`src/rtl/eth_pkg.sv`:
```
// Shared definitions for the UDP channel demultiplexer: FSM state encoding,
// well-known payload flags and sizing constants.
package eth_pkg;

  typedef enum logic [1:0] {
    ST_IDLE = 2'd0,
    ST_FLAG = 2'd1,
    ST_FWD  = 2'd2,
    ST_DROP = 2'd3
  } state_e;

  localparam logic [31:0] FLAG_MOTOR = 32'hE1EC_0C0D;
  localparam logic [31:0] FLAG_AD    = 32'hAD86_86DA;

  // Number of leading payload bytes that form the channel flag
  localparam int unsigned FLAG_BYTES = 4;
  // Width of the flag byte counter (counts 0..FLAG_BYTES-1)
  localparam int unsigned BCNT_W     = 2;
  // Width of the channel index; covers up to 8 channels
  localparam int unsigned SEL_W      = 3;

endpackage

```
`src/rtl/udp_flag_match.sv`:
```
// Combinational flag lookup: compares a 32-bit flag against NUM_CH channel
// flags and returns the lowest matching channel index.
// Ports:
//   flag   in   32-bit big-endian flag assembled from payload bytes 0..3
//   hit_c  out  at least one channel flag matches
//   idx_c  out  lowest matching channel index (0 when no match)
module udp_flag_match
  import eth_pkg::*;
#(
  parameter int unsigned          NUM_CH   = 2,
  parameter logic [NUM_CH*32-1:0] CH_FLAGS = {FLAG_AD, FLAG_MOTOR}
) (
  input  logic [31:0]      flag,
  output logic             hit_c,
  output logic [SEL_W-1:0] idx_c
);

  // Scan from the top down so the lowest matching index is the last writer
  always_comb begin
    hit_c = 1'b0;
    idx_c = '0;
    for (int i = int'(NUM_CH) - 1; i >= 0; i--) begin
      if (flag == CH_FLAGS[32*i +: 32]) begin
        hit_c = 1'b1;
        idx_c = SEL_W'(i);
      end
    end
  end

endmodule

```
`src/rtl/udp_chan_demux.sv`:
```
// UDP payload demultiplexer. The first four payload bytes form a flag that
// selects an output channel; the remaining bytes are forwarded on that
// channel through a one-byte hold register. Unknown flags and short payloads
// are discarded, and an input-stall watchdog truncates stalled packets.
// Optional per-channel packet counters are built when UDP_CHAN_DEMUX_STATS_EN
// is defined.
// Ports:
//   sys_clk, sys_rst_n        clock, synchronous active-low reset
//   s_data/s_valid/s_last     input byte stream, s_ready accepts
//   m_data/m_last             shared output byte and end-of-packet
//   m_valid/m_ready           one-hot per-channel handshake
//   drop_pulse                one cycle per discarded packet
//   timeout_pulse             one cycle per watchdog-truncated packet
//   ch_pkt_cnt                per-channel 16-bit packet counters (stats build)
module udp_chan_demux
  import eth_pkg::*;
#(
  parameter int unsigned          NUM_CH          = 2,
  parameter logic [NUM_CH*32-1:0] CH_FLAGS        = {FLAG_AD, FLAG_MOTOR},
  parameter int unsigned          WATCH_DOG_WIDTH = 12
) (
  input  logic              sys_clk,
  input  logic              sys_rst_n,
  input  logic [7:0]        s_data,
  input  logic              s_valid,
  input  logic              s_last,
  output logic              s_ready,
  output logic [7:0]        m_data,
  output logic [NUM_CH-1:0] m_valid,
  output logic              m_last,
  input  logic [NUM_CH-1:0] m_ready,
  output logic              drop_pulse,
  output logic              timeout_pulse
`ifdef UDP_CHAN_DEMUX_STATS_EN
  ,
  output logic [NUM_CH*16-1:0] ch_pkt_cnt
`endif
);

  state_e                     state_q, state_d;
  logic [BCNT_W-1:0]          bcnt_q, bcnt_d;
  logic [23:0]                flag_sr_q, flag_sr_d;
  logic [SEL_W-1:0]           sel_q, sel_d;
  logic [7:0]                 hold_data_q, hold_data_d;
  logic                       hold_last_q, hold_last_d;
  logic                       hold_full_q, hold_full_d;
  logic [WATCH_DOG_WIDTH-1:0] wd_cnt_q, wd_cnt_d;
  logic                       wd_drop_q, wd_drop_d;
  logic                       drop_pulse_q, drop_pulse_d;
  logic                       timeout_pulse_q, timeout_pulse_d;

  logic                       hit_c;
  logic [SEL_W-1:0]           idx_c;
  logic [NUM_CH-1:0]          sel_oh_c;
  logic                       sel_ready_c;
  logic                       wd_expired_c;
  logic                       fire_c;
  logic                       hs_c;
  logic                       accept_c;

  // Flag of the byte being accepted, valid when it is byte 3
  udp_flag_match #(
    .NUM_CH   (NUM_CH),
    .CH_FLAGS (CH_FLAGS)
  ) u_flag_match (
    .flag  ({flag_sr_q, s_data}),
    .hit_c (hit_c),
    .idx_c (idx_c)
  );

  always_comb begin
    sel_oh_c = '0;
    for (int i = 0; i < int'(NUM_CH); i++) begin
      sel_oh_c[i] = (sel_q == SEL_W'(i));
    end
  end

  assign sel_ready_c  = |(m_ready & sel_oh_c);
  assign wd_expired_c = (wd_cnt_q == {WATCH_DOG_WIDTH{1'b1}});
  // Hold byte is offered once its successor arrives, it is the last, or the watchdog fires
  assign fire_c       = (state_q == ST_FWD) & hold_full_q &
                        (hold_last_q | s_valid | wd_expired_c);
  assign hs_c         = fire_c & sel_ready_c;
  assign accept_c     = s_valid & s_ready;

  // State register
  always_ff @(posedge sys_clk) begin
    if (!sys_rst_n) begin
      state_q <= ST_IDLE;
    end else begin
      state_q <= state_d;
    end
  end

  // Datapath registers
  always_ff @(posedge sys_clk) begin
    if (!sys_rst_n) begin
      bcnt_q          <= '0;
      flag_sr_q       <= '0;
      sel_q           <= '0;
      hold_data_q     <= '0;
      hold_last_q     <= 1'b0;
      hold_full_q     <= 1'b0;
      wd_cnt_q        <= '0;
      wd_drop_q       <= 1'b0;
      drop_pulse_q    <= 1'b0;
      timeout_pulse_q <= 1'b0;
    end else begin
      bcnt_q          <= bcnt_d;
      flag_sr_q       <= flag_sr_d;
      sel_q           <= sel_d;
      hold_data_q     <= hold_data_d;
      hold_last_q     <= hold_last_d;
      hold_full_q     <= hold_full_d;
      wd_cnt_q        <= wd_cnt_d;
      wd_drop_q       <= wd_drop_d;
      drop_pulse_q    <= drop_pulse_d;
      timeout_pulse_q <= timeout_pulse_d;
    end
  end

  // Next state and datapath update
  always_comb begin
    state_d         = state_q;
    bcnt_d          = bcnt_q;
    flag_sr_d       = flag_sr_q;
    sel_d           = sel_q;
    hold_data_d     = hold_data_q;
    hold_last_d     = hold_last_q;
    hold_full_d     = hold_full_q;
    wd_drop_d       = wd_drop_q;
    wd_cnt_d        = '0;
    drop_pulse_d    = 1'b0;
    timeout_pulse_d = 1'b0;

    unique case (state_q)
      ST_IDLE: begin
        if (accept_c) begin
          flag_sr_d = 24'(s_data);
          bcnt_d    = BCNT_W'(1);
          // A one-byte payload is too short to carry a flag
          if (s_last) drop_pulse_d = 1'b1;
          else        state_d      = ST_FLAG;
        end
      end

      ST_FLAG: begin
        if (accept_c) begin
          flag_sr_d = {flag_sr_q[15:0], s_data};
          bcnt_d    = bcnt_q + BCNT_W'(1);
          if (s_last) begin
            drop_pulse_d = 1'b1;
            state_d      = ST_IDLE;
          end else if (bcnt_q == BCNT_W'(FLAG_BYTES - 1)) begin
            if (hit_c) begin
              sel_d   = idx_c;
              state_d = ST_FWD;
            end else begin
              wd_drop_d = 1'b0;
              state_d   = ST_DROP;
            end
          end
        end else if (wd_expired_c) begin
          wd_drop_d = 1'b1;
          state_d   = ST_DROP;
        end
      end

      ST_FWD: begin
        if (hs_c && hold_last_q) begin
          hold_full_d = 1'b0;
          hold_last_d = 1'b0;
          state_d     = ST_IDLE;
        end else if (hs_c && wd_expired_c) begin
          // Truncated byte is out; a byte taken in the same cycle belongs to the discarded tail
          timeout_pulse_d = 1'b1;
          hold_full_d     = 1'b0;
          hold_last_d     = 1'b0;
          wd_drop_d       = 1'b1;
          state_d         = (accept_c && s_last) ? ST_IDLE : ST_DROP;
        end else if (accept_c) begin
          hold_data_d = s_data;
          hold_last_d = s_last;
          hold_full_d = 1'b1;
        end else if (hs_c) begin
          hold_full_d = 1'b0;
        end
      end

      ST_DROP: begin
        if (accept_c && s_last) begin
          drop_pulse_d = !wd_drop_q;
          state_d      = ST_IDLE;
        end
      end

      default: state_d = ST_IDLE;
    endcase

    // Watchdog: consecutive idle-input cycles while a packet is open, saturating
    if ((state_d == state_q) && !s_valid &&
        ((state_q == ST_FLAG) ||
         ((state_q == ST_FWD) && hold_full_q && !hold_last_q))) begin
      wd_cnt_d = wd_expired_c ? wd_cnt_q : wd_cnt_q + WATCH_DOG_WIDTH'(1);
    end
  end

  // Outputs
  always_comb begin
    s_ready = 1'b0;
    unique case (state_q)
      ST_IDLE, ST_FLAG, ST_DROP: s_ready = 1'b1;
      ST_FWD:  s_ready = !hold_last_q & (!hold_full_q | hs_c);
      default: s_ready = 1'b0;
    endcase
    s_ready       = s_ready & sys_rst_n;
    m_valid       = fire_c ? sel_oh_c : '0;
    m_data        = hold_data_q;
    m_last        = (state_q == ST_FWD) & hold_full_q & (hold_last_q | wd_expired_c);
    drop_pulse    = drop_pulse_q;
    timeout_pulse = timeout_pulse_q;
  end

`ifdef UDP_CHAN_DEMUX_STATS_EN
  logic [15:0] cnt_q [NUM_CH];
  logic [15:0] cnt_d [NUM_CH];

  // Count every end-of-packet handshake, truncated ones included; wraps naturally
  always_comb begin
    for (int i = 0; i < int'(NUM_CH); i++) begin
      cnt_d[i] = cnt_q[i];
      if (hs_c && m_last && sel_oh_c[i]) cnt_d[i] = cnt_q[i] + 16'd1;
    end
  end

  always_ff @(posedge sys_clk) begin
    for (int i = 0; i < int'(NUM_CH); i++) begin
      if (!sys_rst_n) cnt_q[i] <= '0;
      else            cnt_q[i] <= cnt_d[i];
    end
  end

  always_comb begin
    for (int i = 0; i < int'(NUM_CH); i++) begin
      ch_pkt_cnt[16*i +: 16] = cnt_q[i];
    end
  end
`endif

endmodule

```
`config.mk`:
```
export PLATFORM = asap7
export DESIGN_NAME = udp_chan_demux
export DESIGN_NICKNAME = d
export VERILOG_FILES = /design/src/rtl/eth_pkg.sv /design/src/rtl/udp_flag_match.sv /design/src/rtl/udp_chan_demux.sv
export SDC_FILE = /design/constraint.sdc
export NUM_CORES = 1
export LEC_CHECK = 0
export ABC_AREA = 1
export BUFFER_PORTS_ARGS = -buffer_cell BUFx2_ASAP7_75t_R
export CAP_MARGIN = 10
export CORE_UTILIZATION = 35
export CORNER = BC
export CTS_BUF_LIST = BUFx8_ASAP7_75t_R
export DETAILED_ROUTE_END_ITERATION = 10
export GPL_ROUTABILITY_DRIVEN = 0
export PLACE_DENSITY = 0.53
export SYNTH_ARGS = -nofsm -noshare
export SYNTH_HDL_FRONTEND = slang
export SYNTH_SLANG_ARGS = --single-unit
```
`constraint.sdc`:
```
# times in ps, capacitances in fF
create_clock -name sys_clk -period 376 [get_ports sys_clk]
set_clock_uncertainty 20 [all_clocks]
set_input_delay 37.6 -clock sys_clk [delete_from_list [all_inputs] [get_ports sys_clk]]
set_output_delay 37.6 -clock sys_clk [all_outputs]
set_load 5 [all_outputs]
```
* Yosys cells after proc, flatten, opt, wreduce, memory -nomap -nowiden
Cells that the tools add are included.
Operators by class: muxes and demuxes 44, bitwise logic cells 17, $add $sub $neg 2, reduce and logical (&&, ||, !) cells 29, equal/unequal tests 17
Operators by type and width (count):
- equality test 32 bit, second input constant | 2
- 2-to-1 mux 24 bit | 2
- case mux 24 bit (2 select lines) | 1
- 2-to-1 mux 2 bit | 13
- 2-to-1 mux 1 bit | 23
- adder 12 x 1 -> 12 bit, second input constant | 1
- equality test 12 bit, second input constant | 1
- inequality test 3 bit, second input constant | 4
- inequality test 2 bit, second input constant | 4
- case mux 2 bit (4 select lines) | 1
- bitwise AND 1 bit | 7
- logical AND 1 bit | 7
- AND reduction 7 bit | 1
- equality test 2 bit, second input constant | 3
- case mux 1 bit (2 select lines) | 3
- AND reduction 2 bit | 3
- OR reduction 3 bit | 2
- inverter 1 bit | 5
- AND reduction 5 bit | 1
- zero test 1 bit | 4
- OR 1 bit | 4
- case mux 2 bit (2 select lines) | 1
- AND reduction 4 bit | 1
- nonzero test 2 bit | 2
- other kinds (12) | 13
Word-level totals: logic and storage cells 120, output and inout bits 14, register bits after elaboration 56, input bits 14

* Longest topological paths before layout
Gate-level depths: netlist (run 1).
depth in word-level cells 18, mapped depth 13, gate-level depth less buffers 12

* Cells and area by module
Synthesis (run 1) repeated with hierarchy kept, for this count alone.
Unflattened totals: cell total of the unflattened synthesis 394, area total of the unflattened synthesis 49.266 um^2
By module, submodules not included:
- udp_chan_demux | area an instance 42.982 um^2, times used 1, seq. area each 16.330 um^2, cells an instance 325
- udp_flag_match | area an instance 6.284 um^2, times used 1, seq. area each 0.000 um^2, cells an instance 69

* Worst setup path after synthesis (run 1)
Ideal clock, no wire load.
path type register -> register, start point register wd_cnt_q[1], end point register wd_cnt_q[10], period minus slack after synthesis 272.9 ps, setup time 14.9 ps, required time 341.1 ps, buffers on the path 1, arrival 238.0 ps, stages on the path, launching flop included 14, path slack 103.1 ps, cells stage by stage DFFHQNx1 > NOR2x2 > NAND2x2 > NOR2x2 > AOI21x1 > NOR2x1 > NAND2x1 > NOR2x1 > NAND2x2 > NOR2x1 > NOR2x1 > AOI21x1 > BUFx12f > NOR3x2
Between the ends: cells in the longest elaborated chain, start to end 18, elaborated cells between the ends (all ways) 25, classes of those cells add/sub (1); eq/ne (2); mux (9); bitwise (7); reduce/logical (6)
RTL lines:
- start, declared | line udp_chan_demux.sv:47 | logic [WATCH_DOG_WIDTH-1:0] wd_cnt_q, wd_cnt_d;
- start signal, assigned | line udp_chan_demux.sv:115 | wd_cnt_q <= wd_cnt_d;
- equality test 12 bit | line udp_chan_demux.sv:79 | assign wd_expired_c = (wd_cnt_q == {WATCH_DOG_WIDTH{1'b1}});
- OR 1 bit | line udp_chan_demux.sv:82 | (hold_last_q | s_valid | wd_expired_c);
- bitwise AND 1 bit | line udp_chan_demux.sv:81 | assign fire_c = (state_q == ST_FWD) & hold_full_q &
- bitwise AND 1 bit | line udp_chan_demux.sv:83 | assign hs_c = fire_c & sel_ready_c;
- OR 1 bit | line udp_chan_demux.sv:213 | ST_FWD: s_ready = !hold_last_q & (!hold_full_q | hs_c);
- bitwise AND 1 bit | line udp_chan_demux.sv:213
- case mux 1 bit (2 select lines) | line udp_chan_demux.sv:211 | unique case (state_q)
- bitwise AND 1 bit | line udp_chan_demux.sv:216 | s_ready = s_ready & sys_rst_n;
- bitwise AND 1 bit | line udp_chan_demux.sv:84 | assign accept_c = s_valid & s_ready;
- logical AND 1 bit | line udp_chan_demux.sv:180, udp_chan_demux.sv:191
- 2-to-1 mux 2 bit | line udp_chan_demux.sv:180 | state_d = (accept_c && s_last) ? ST_IDLE : ST_DROP;
- 2-to-1 mux 2 bit | line udp_chan_demux.sv:174 | end else if (hs_c && wd_expired_c) begin
- 2-to-1 mux 2 bit | line udp_chan_demux.sv:170 | if (hs_c && hold_last_q) begin
- case mux 2 bit (4 select lines) | line udp_chan_demux.sv:136 | unique case (state_q)
- equality test 2 bit | line udp_chan_demux.sv:201 | if ((state_d == state_q) && !s_valid &&
- logical AND 1 bit (2 in a row) | line udp_chan_demux.sv:201
- AND reduction 2 bit (no source line)
Parallel ways exist; a longest one is shown, timed or not. A chain may end at the register's enable or synchronous reset.

* Worst setup path in the final report (run 1)
start point register wd_cnt_q[2], end point register wd_cnt_q[11]
The elaborated chain is that of the path after synthesis.

==> results of run 1 <==
[cell usage after synthesis, types with 8 or more instances]
library cell and count:
BUFx2 8, AND3x1 11, INVx1 69, DFFHQNx1 54
NOR2x1 53, NOR3x2 10, AOI21x1 17, AO22x1 15
AND2x2 34, OAI21x1 13, OA21x2 26, AO21x1 9
NAND2x1 32
[metal layers]
metal / share of wire / track usage
M4: 0.050 / 0.0225
M7: 0 / 0
M5: 0.029 / 0.0189
M2: 0.49 / 0.148
M3: 0.42 / 0.100
M6: 0 / 0
[flip-flops by register name (all words and copies together), names as in the netlist]
signal	count
sel_q	1
timeout_pulse	1
hold_last_q	1
drop_pulse	1
hold_full_q	1
flag_sr_q	24
wd_cnt_q	12
bcnt_q	2
wd_drop_q	1
state_q	2
m_data	8
[worst register-to-register path: cells and delay by family, from the launching register on]
family / cells / stage delay [ps]
buf+inv: 1 / 17
compound gates: 2 / 36
flops: 1 / 47
simple gates: 8 / 180
[metrics by stage]
| stage | power (mW) | instance area [sq um] | setup WS (ps) | hold WS, ps | cells |
|---|---|---|---|---|---|
| 2_1_floorplan | 0.300 | 48.1 | 103 | 15.1 | 392 |
| 3_3_place_gp | 0.308 | 51.7 | 72.0 | 15.9 | 497 |
| 3_5_place_dp | 0.308 | 51.7 | 68.1 | 16.1 | 497 |
| 4_1_cts | 0.460 | 53.5 | 73.9 | 5.37 | 513 |
| 5_1_grt | 0.469 | 53.5 | 57.4 | 5.25 | 513 |
| 6_report | 0.456 | 53.5 | 72.6 | 6.63 | 513 |
[cells by family (layout without fill, tap and decap cells)]
group	count (synthesis)	count (layout)
buffers and inverters	84	119
xor gates and xnor gates	6	6
DFF	54	54
and+or+nand+nor	165	165
AOI/OAI and AO/OA	83	83
[worst paths after layout]
kind	startpoint	end	slack, ps
worst max-delay path	wd_cnt_q[2]	wd_cnt_q[11]	73
worst max register to register	wd_cnt_q[2]	wd_cnt_q[11]	73
worst min register to register	m_data[2]	m_data[2]	16
worst min-delay path	s_data[7]	flag_sr_q[7]	7
[cell usage in the layout, fill, tap and decap left out, types with 3 or more instances in the layout]
master / netlist / final
INVx1: 69 / 69
DFFHQNx1: 54 / 54
NOR2x1: 53 / 53
BUFx2: 8 / 35
AND2x2: 34 / 34
NAND2x1: 32 / 32
OA21x2: 26 / 26
AOI21x1: 17 / 17
AO22x1: 15 / 15
OAI21x1: 13 / 13
AND3x1: 11 / 11
NOR3x2: 10 / 10
AO21x1: 9 / 9
BUFx8: 0 / 5
INVx2: 4 / 4
NAND2x2: 4 / 4
AND4x1: 4 / 4
NOR2x2: 3 / 3
NOR3x1: 3 / 3
NAND3x1: 3 / 3
XNOR2x2: 3 / 3
XOR2x2: 3 / 3
OR4x1: 3 / 3
BUFx3: 0 / 3
[area by class of cell]
class	instances	area, sq um
Clock buffer	5	0.875
Clock inverter	3	0.350
Fill cell	698	81.9
Inverter	73	3.25
Multi-Input combinational cell	254	27.9
Sequential cell	54	15.7
Tap cell	86	2.51
Timing Repair Buffer	38	2.81
[report_power, final]
group	switching, mW	internal (mW)
Combinational	0.0486	0.0244
Sequential	0.00509	0.223
Clock	0.0864	0.0683
[timing repair]
| action | in CTS | in global routing |
|---|---|---|
| endpoints found under the hold margin | 11 | 0 |
| hold buffers | 8 | 0 |
| setup buffers | 0 | 0 |
==> results.tsv, run 1 <==
metric	value	unit
max_freq	3300	MHz
synth-simple-area-share	0.368	
synthToLayoutAreaGrowth	11.3	%
diodes	0	
dr_wl_m4	44	um
ys_async_sr_fraction	0	
drc	0	
synthFlopType	DFFHQNx1	
cts_root_buf	BUFx8	
rows	43	
yosys.area_share.xor_xnor	0.0200	
ir_drop	2840	uV
detail-route-antenna-nets	0	
synth_nets	406	
outcome	finished, final reports clean	
dr.pass1.iters	3	
reg2reg_depth	11	
worst_path_most_repeated_cell	NAND2x2	
synth-adder-area-share	0	
wire_per_inst	1.70	um
syn_inst	392	
grt_setup_unrepaired	false	
synth-compound-area-share	0.193	
slew_violations	0	
yosys-top-cells-area	DFFHQNx1, NOR2x1, INVx1, AND2x2, NOR3x2	
synth_largest_area_cell	DFFHQNx1	
crit_chain	NOR2x1 > NAND2x2 > NOR2x2 > AOI21x1 > OAI21x1 > NAND3x2 > INVx2 > NAND2x1 > NAND3x1 > NAND2x2 > NOR3x1	
path_buf_inv	1	
grt_pass1_wl	1410	um
h-tree-depth	2	
clock_latency	40	ps
dp_hpwl	663	um
worstPathArrival	320	ps
crit_fanout	12	
numCtsBuffers	5	
finalCritPeriodShare	0.807	
cts.sinks	54	
max_stage_delay	52	ps
setup_violations	0	
min_delay_path_depth	3	
die_y	13.7	um
drive_above_1_share	0.323	
postLayoutCoreUtil	0.395	
nets	440	
yosysUniqueCellTypes	32	
tritoncts	built	
hp-class	input pin to flop	
ios	28	
relSlewSlack	0.634	
vias_per_cell	6.06	
routed-via-count	3107	
drt-total-wl	872	um
yosys_register_bits	54	
wl_m2	431	um
crit_type	flop to flop	
grt.overflow.total	0	
cp_slowest_cell	NAND2x2	
start_util	0.355	
drv_cap	0	
grtUsageTotal	0.0588	
grt_max_degree	34	
yosysWarnings	1	
seq_area_frac_synth	0.328	
period_minus_slack	303	ps
grt_pass1_vias	2921	
critical_path_required	393	ps
path_clk_slew	16	ps
drtIter0Drc	23	
wl_m3	370	um
die_area	188	sq um
port_buffers	27	
p_leak	30.4	nW
crit_path_end_kind	flop	
synth_comb_area_leader	simple AND/OR/NAND/NOR gates	
cts_resized	0	
startpoint_type	flop	
coreArea	135	sq um
die_w	13.7	um
worstMarginPinSlew	117	ps
crit_cells	11	
syn_area	48.1	sq um
hold_violations	0	
cellPowerDensity	8520	nW/um^2
synth_area_per_cell	0.123	sq um
clockBufferDepth	2	
setup_tns	0	ps
synth_top_area_frac	0.328	
cp_top_family	simple AND/OR/NAND/NOR gates	
(Power assumes the default switching activity.)
==> run 2, diff against run 1 <==
--- a/config.mk
+++ b/config.mk
@@ -13,7 +13,7 @@
 export CTS_BUF_LIST = BUFx8_ASAP7_75t_R
 export DETAILED_ROUTE_END_ITERATION = 10
 export GPL_ROUTABILITY_DRIVEN = 0
-export PLACE_DENSITY = 0.53
+export PLACE_DENSITY = 0.55
 export SYNTH_ARGS = -nofsm -noshare
 export SYNTH_HDL_FRONTEND = slang
 export SYNTH_SLANG_ARGS = --single-unit
==> constraint.sdc (replaced) <==
# times in ps, capacitances in fF
create_clock -name sys_clk -period 265 [get_ports sys_clk]
set_clock_uncertainty 20 [all_clocks]
set_input_delay 26.5 -clock sys_clk [delete_from_list [all_inputs] [get_ports sys_clk]]
set_output_delay 26.5 -clock sys_clk [all_outputs]
set_load 5 [all_outputs]
==> run 2 against run 1 <==
Utilization grew 3.6 points. Worst hold slack is essentially flat. Largest cell class unchanged. Setup slack lost 66 ps. Via count grew 6.4%. Register-to-register slack lost 66 ps. Cell count grew 10%. Critical path depth grew 2. Wire length grew 1.5%.
==> results.tsv, run 2 (synthesis gave the netlist of run 1 again) <==
metric	value	unit	change
outcome	finished, final reports clean		
timing.rr.start	wd_cnt_q[0]		
drc	0		unchanged
hp-class	input pin to flop		
cp_top_family	simple AND/OR/NAND/NOR gates		
cellPowerDensity	11200	nW/um^2	+31%
dpl_worst_slack	2.43	ps	-65.7 ps
wire_per_inst	1.57	um	-7.8%
p_leak	36.6	nW	+20%
critical_path_required	276	ps	-117 ps
regToRegSetupSlack	7	ps	-66 ps
grt_max_degree	34		unchanged
clock_latency	39	ps	about the same
synthToLayoutAreaGrowth	21.3	%	
largest_reg_flops	24		unchanged
dr.pass1.iters	3		unchanged
grtUsageTotal	0.0593		+0.000430
final_cell_mix	INVx1, DFFHQNx1, NOR2x1, BUFx3, BUFx2		
cp_slowest_cell	DFFHQNx1		
die_w	13.7	um	unchanged
ios	28		unchanged
die_area	188	sq um	unchanged
path_clk_slew	15	ps	about the same
dp_hpwl	698	um	+5.4%
hold_end	sel_q[0]		
numCtsBuffers	5		unchanged
period_minus_slack	258	ps	-45.2 ps
comb_power_share	0.197		+0.037
diodes	0		unchanged
max_freq	3870	MHz	+18%
internal_power	461	uW	+46%
min_delay_path_depth	5		+2
relSlewSlack	0.713		+0.0784
grt_pass1_vias	3152		+7.9%
die_y	13.7	um	unchanged
crit_type	flop to flop		
cts.sinks	54		unchanged
drive_above_1_share	0.399		+0.0756
worst_path_most_repeated_cell	NOR2x1		
crit_fanout	7		-5
grt_pass1_wl	1450	um	+2.5%
vias_per_cell	5.85		-3.4%
nets	492		+12%
h-tree-depth	2		unchanged
detail-route-antenna-nets	0		unchanged
tritoncts	built		
hold_violations	0		unchanged
holdWs	6.65	ps	+0.0267 ps
crit_chain	NOR2x2 > NAND2x2 > NOR2x2 > AOI21x1 > NOR2x1 > NAND2x1 > NOR2x1 > NAND2x2 > NOR2x1 > NOR2x1 > AOI21x1 > BUFx6f > NOR3x2		
startpoint_type	flop		
setup_tns	0	ps	unchanged
slew_violations	0		unchanged
power_switching	189	uW	+35%
path_buf_inv	1		unchanged
setup_violations	0		unchanged
start_util	0.355		unchanged
drv_cap	0		unchanged
p_total	651	uW	+43%
rows	43		unchanged
reg2reg_depth	13		+2
largest_register	flag_sr_q		
postLayoutCoreUtil	0.431		+0.0355
worstReg2RegEnd	wd_cnt_q[6]		
clkPwrFrac	0.306		-0.033
clockBufferDepth	2		unchanged
drt-total-wl	885	um	+1.5%
drtIter0Drc	45		+96%
max_stage_delay	45	ps	-7 ps
finalCritPeriodShare	0.974		+0.167
crit_path_end_kind	flop		
final_common_cell	INVx1		
setup_ws	6.84	ps	-65.8 ps
seq_power_share	0.497		-0.003
switching_share	0.291		-0.0165
hold_path_startpoint	s_last		
port_buffers	27		unchanged
grt_setup_unrepaired	true		
grt.overflow.total	0		unchanged
ir_drop	4290	uV	+51%
worstPathArrival	269	ps	-52 ps
cts_root_buf	BUFx8		
worstMarginPinSlew	92.0	ps	-25.1 ps
coreArea	135	sq um	unchanged
routed-via-count	3307		+6.4%
[run 2: cell count changes in the layout (fill, tap and decap cells not counted), sizes merged]
| cell | change |
|---|---|
| BUF | +52 |
[run 2: worst max-delay path by stage]
stage                           start            to  slack (ps)  cells past startpoint
after global placement    wd_cnt_q[0]   wd_cnt_q[0]           5                     12
after floorplan           wd_cnt_q[1]  wd_cnt_q[10]          -8                     13
final                     wd_cnt_q[0]   wd_cnt_q[6]           7                     13
after global routing      wd_cnt_q[3]   wd_cnt_q[0]          -3                     12
after CTS                 wd_cnt_q[0]        m_last           3                      8
after detailed placement  wd_cnt_q[0]   wd_cnt_q[0]           2                     12
[run 2: timing repair]
| action | 4_1_cts | 5_1_grt |
|---|---|---|
| endpoints found under the hold margin | 16 | 0 |
| hold buffers | 17 | 0 |
| pin swaps | 0 | 11 |
| gates resized for setup | 1 | 5 |
| endpoints found under the setup margin | 1 | 18 |
| setup buffers | 0 | 7 |
[run 2: power by group through the flow]
stage	combinational, mW	sequential, mW	clock [mW]
floorplan	0.0919	0.334	0
global placement	0.120	0.334	0
detailed placement	0.120	0.334	0
CTS	0.126	0.323	0.203
global route	0.134	0.323	0.210
finish	0.128	0.323	0.199
[run 2: area by class of cell]
class	count	area [sq um]
flip-flops and latches	54	15.7
repair buffers	90	7.49
clock buffers	5	0.875
inverters	73	3.30
well taps	86	2.51
clock inverters	3	0.204
fillers	700	77.1
multi-input cells	254	28.2
[run 2: metrics by stage]
stage / cells / cell area (sq um)
after floorplan: 392 / 48.2
after global placement: 533 / 55.2
after detailed placement: 533 / 55.2
after CTS: 558 / 57.5
after global routing: 565 / 58.3
final: 565 / 58.3
[run 2: metal layers]
metal / vias to the layer above / wire length, um / global-route usage
M7: - / 0 / 0
M6: 0 / 0 / 0
M5: 0 / 15 / 0.0143
M4: 14 / 55 / 0.0200
M3: 124 / 432 / 0.119
M2: 1768 / 383 / 0.135
M1: 1401 / - / -
[run 2: worst min-delay path: stages]
cell and delay (ps):
BUFx2 10, BUFx2 13, NOR2x1 10, NAND3x1 9
AOI21x1 8
==> run 3, diff against run 2 <==
--- a/config.mk
+++ b/config.mk
@@ -5,7 +5,6 @@
 export SDC_FILE = /design/constraint.sdc
 export NUM_CORES = 1
 export LEC_CHECK = 0
-export ABC_AREA = 1
 export BUFFER_PORTS_ARGS = -buffer_cell BUFx2_ASAP7_75t_R
 export CAP_MARGIN = 10
 export CORE_UTILIZATION = 35
@@ -13,7 +12,7 @@
 export CTS_BUF_LIST = BUFx8_ASAP7_75t_R
 export DETAILED_ROUTE_END_ITERATION = 10
 export GPL_ROUTABILITY_DRIVEN = 0
-export PLACE_DENSITY = 0.55
+export PLACE_DENSITY = 0.56
 export SYNTH_ARGS = -nofsm -noshare
 export SYNTH_HDL_FRONTEND = slang
 export SYNTH_SLANG_ARGS = --single-unit
==> run 3 against run 2 <==
The run now ends with negative setup slack unresolved. Global-route usage about the same. Critical path depth shrank 5. Setup slack got worse by 23 ps. Design area fell by 17%. Synthesized cell count down 24%. Total power decreased by 9.6%. Largest power group unchanged. Highest routed layer unchanged.
==> results.tsv, run 3 <==
metric	value	unit	change
outcome	finished, violations left		
violations	negative setup slack		
yosys-top-cells-area	DFFHQNx1, OA211x2, OAI22x1, AND2x2, NAND2x1		
slew_violations	0		unchanged
postLayoutCoreUtil	0.436		+0.00495
max_stage_delay	38	ps	-7 ps
clkPwrFrac	0.336		+0.030
crit_type	flop to primary output		
clockBufferDepth	2		unchanged
synthTopCellsByCount	DFFHQNx1, INVx1, AND2x2		
path_buf_inv	2		+1
period_minus_slack	282	ps	+23.5 ps
final_cell_mix	DFFHQNx1, BUFx3, INVx1, BUFx2, AND2x2		
startpoint_type	flop		
cts.sinks	54		unchanged
diodes	0		unchanged
synth_largest_area_cell	DFFHQNx1		
use_m2	0.143		+0.00799
wl_m3	380	um	-12%
seq_power_share	0.543		+0.046
largest_reg_flops	24		unchanged
yosysMostFrequentCell	DFFHQNx1		
grt_pass1_wl	1270	um	-12%
max_freq	3550	MHz	-8.3%
drt-total-wl	776	um	-12%
ff_latch_area	15.7	sq um	unchanged
synthToLayoutAreaGrowth	22.2	%	
grt_pass1_vias	2737		-13%
multi_input_comb_area	21.2	sq um	-25%
die_w	12.7	um	-7.8%
wire_per_inst	1.74	um	+11%
relSlewSlack	0.724		+0.0116
coreArea	111	sq um	-18%
numCtsBuffers	5		unchanged
nets	380		-23%
cts_root_buf	BUFx8		
routed-via-count	2947		-11%
cellPowerDensity	12100	nW/um^2	+8.6%
ys_async_sr_fraction	0		unchanged
crit_chain	OR5x1 > OR5x1 > BUFx3 > NAND2x2 > OA21x2 > OA21x2 > OA21x2 > BUFx6f		
largest_register	flag_sr_q		
regToRegSetupSlack	-14	ps	-21 ps
h-tree-depth	2		unchanged
synth_area_per_cell	0.134	sq um	+9.1%
ir_drop	4580	uV	+6.7%
p_total	589	uW	-9.6%
wl_m2	337	um	-12%
drc	0		unchanged
internal_power	436	uW	-5.5%
power_switching	152	uW	-19%
comb_power_share	0.120		-0.077
crit_path_end_kind	primary output		
drv_cap	0		unchanged
hold_violations	0		unchanged
p_leak	33.1	nW	-9.6%
vias_per_cell	6.62		+13%
grt-busiest-layer	M2		
dp_hpwl	542	um	-22%
crit_fanout	2		-5
hp-class	input pin to flop		
clock_latency	38	ps	about the same
die_y	12.7	um	-7.8%
yosysWarnings	1		unchanged
syn_inst	297		-24%
yosys_register_bits	54		unchanged
port_buffers	27		unchanged
grt_use_m3	0.114		-0.00442
rows	39		-9.3%
syn_area	39.7	sq um	-17%
die_area	160	sq um	-15%
switching_share	0.259		-0.0318
drive_above_1_share	0.463		+0.0645
detail-route-antenna-nets	0		unchanged
drtIter0Drc	59		+31%
yosysUniqueCellTypes	38		+19%
worstPathArrival	235	ps	-34 ps
grt_setup_unrepaired	true		
grtUsageTotal	0.0593		+0.0000743
worst_path_most_repeated_cell	OA21x2		
synth_top_area_frac	0.396		+0.0688
setup_violations	15		+15
worstMarginPinSlew	88.2	ps	-3.71 ps
synth_nets	311		-23%
grt_max_degree	41		+21%
finalCritPeriodShare	1.06		+0.0885
tritoncts	built		
final_common_cell	DFFHQNx1		
cp_slowest_cell	DFFHQNx1		
seq_area_frac_synth	0.396		+0.0688
dr.pass1.iters	2		-1
synthFlopType	DFFHQNx1		
ios	28		unchanged
dr_wl_m4	34	um	-38%
grt.overflow.total	0		unchanged
cp_top_family	simple AND/OR/NAND/NOR gates		
start_util	0.356		+0.00149
fillCellCount	556		-21%
critical_path_required	219	ps	-57 ps
setup_ws	-16.6	ps	-23.5 ps
use_m4	0.0147		-0.00526
path_clk_slew	15	ps	about the same
==> run 3: changes by cell type after synthesis, sizes merged, moves of 14 or more <==
| cell | delta |
|---|---|
| NOR2 | -47 |
| INV | -37 |
| OA211 | +20 |
| AO22 | -15 |
| OA21 | -14 |
==> run 3: per-stage QoR <==
step                TNS [ps]  cell area (sq um)  instances  hold WS [ps]  setup WS (ps)
CTS                    -47.7               47.4        435        0.0845          -19.5
global route            -241               48.5        445         0.189          -24.3
detailed placement         0               45.2        415          28.1           4.31
floorplan              -28.7               39.8        297          6.05          -6.54
finish                  -126               48.5        445         0.374          -16.6
global placement           0               45.2        415          28.1           6.32
==> run 3: path summary, 6_finish.rpt <==
check | endpoint | from | depth (start not counted)
hold / removal | drop_pulse | s_last | 3
setup / recovery | s_ready | wd_cnt_q[6] | 8
setup reg to reg | m_data[4] | wd_cnt_q[6] | 10
hold reg to reg | flag_sr_q[17] | flag_sr_q[9] | 2
==> run 3: cell families after synthesis <==
group | after synthesis | share of synthesized area
and+or+nand+nor | 115 | 0.289
AOI/OAI and AO/OA | 74 | 0.230
xor gates and xnor gates | 3 | 0.0121
DFF | 54 | 0.396
buffers and inverters | 51 | 0.0727
==> run 3: power groups by stage <==
| stage | Clock, mW | Combinational [mW] | Sequential [mW] |
|---|---|---|---|
| floorplan | 0 | 0.0554 | 0.329 |
| global placement | 0 | 0.0669 | 0.330 |
| detailed placement | 0 | 0.0669 | 0.330 |
| CTS | 0.200 | 0.0705 | 0.320 |
| global route | 0.208 | 0.0742 | 0.320 |
| finish | 0.198 | 0.0709 | 0.320 |
==> run 3: metal layers <==
| metal | share of wire | vias to the layer above |
|---|---|---|
| M7 | 0 | - |
| M6 | 0 | 0 |
| M5 | 0.028 | 0 |
| M4 | 0.044 | 25 |
| M3 | 0.49 | 96 |
| M2 | 0.43 | 1633 |
| M1 | - | 1193 |
==> run 3: repair_timing <==
action / in CTS / in global routing
setup buffers: 3 / 9
gates cloned: 0 / 1
setup endpoints to repair: 4 / 14
hold buffers: 9 / 0
resized for setup: 10 / 6
endpoints found under the hold margin: 16 / 0
pin swaps: 5 / 6
==> run 3: final cells by class <==
class                           instances  share of cell area
Sequential cell                        54               0.324
Timing Repair Buffer                   77               0.137
Inverter                               36              0.0336
Tap cell                               78              0.0469
Clock buffer                            5              0.0180
Clock inverter                          3             0.00421
Multi-Input combinational cell        192               0.436
==> run 3: worst reg2reg max path: stages, from the launching register on <==
cell and delay (ps):
DFFHQNx1 38, OR5x1 36, OR5x1 37, BUFx3 18, BUFx3 14, BUFx6f 11
OR3x2 27, NAND3x2 22, BUFx6f 22, NAND2x1 9, OA211x2 25
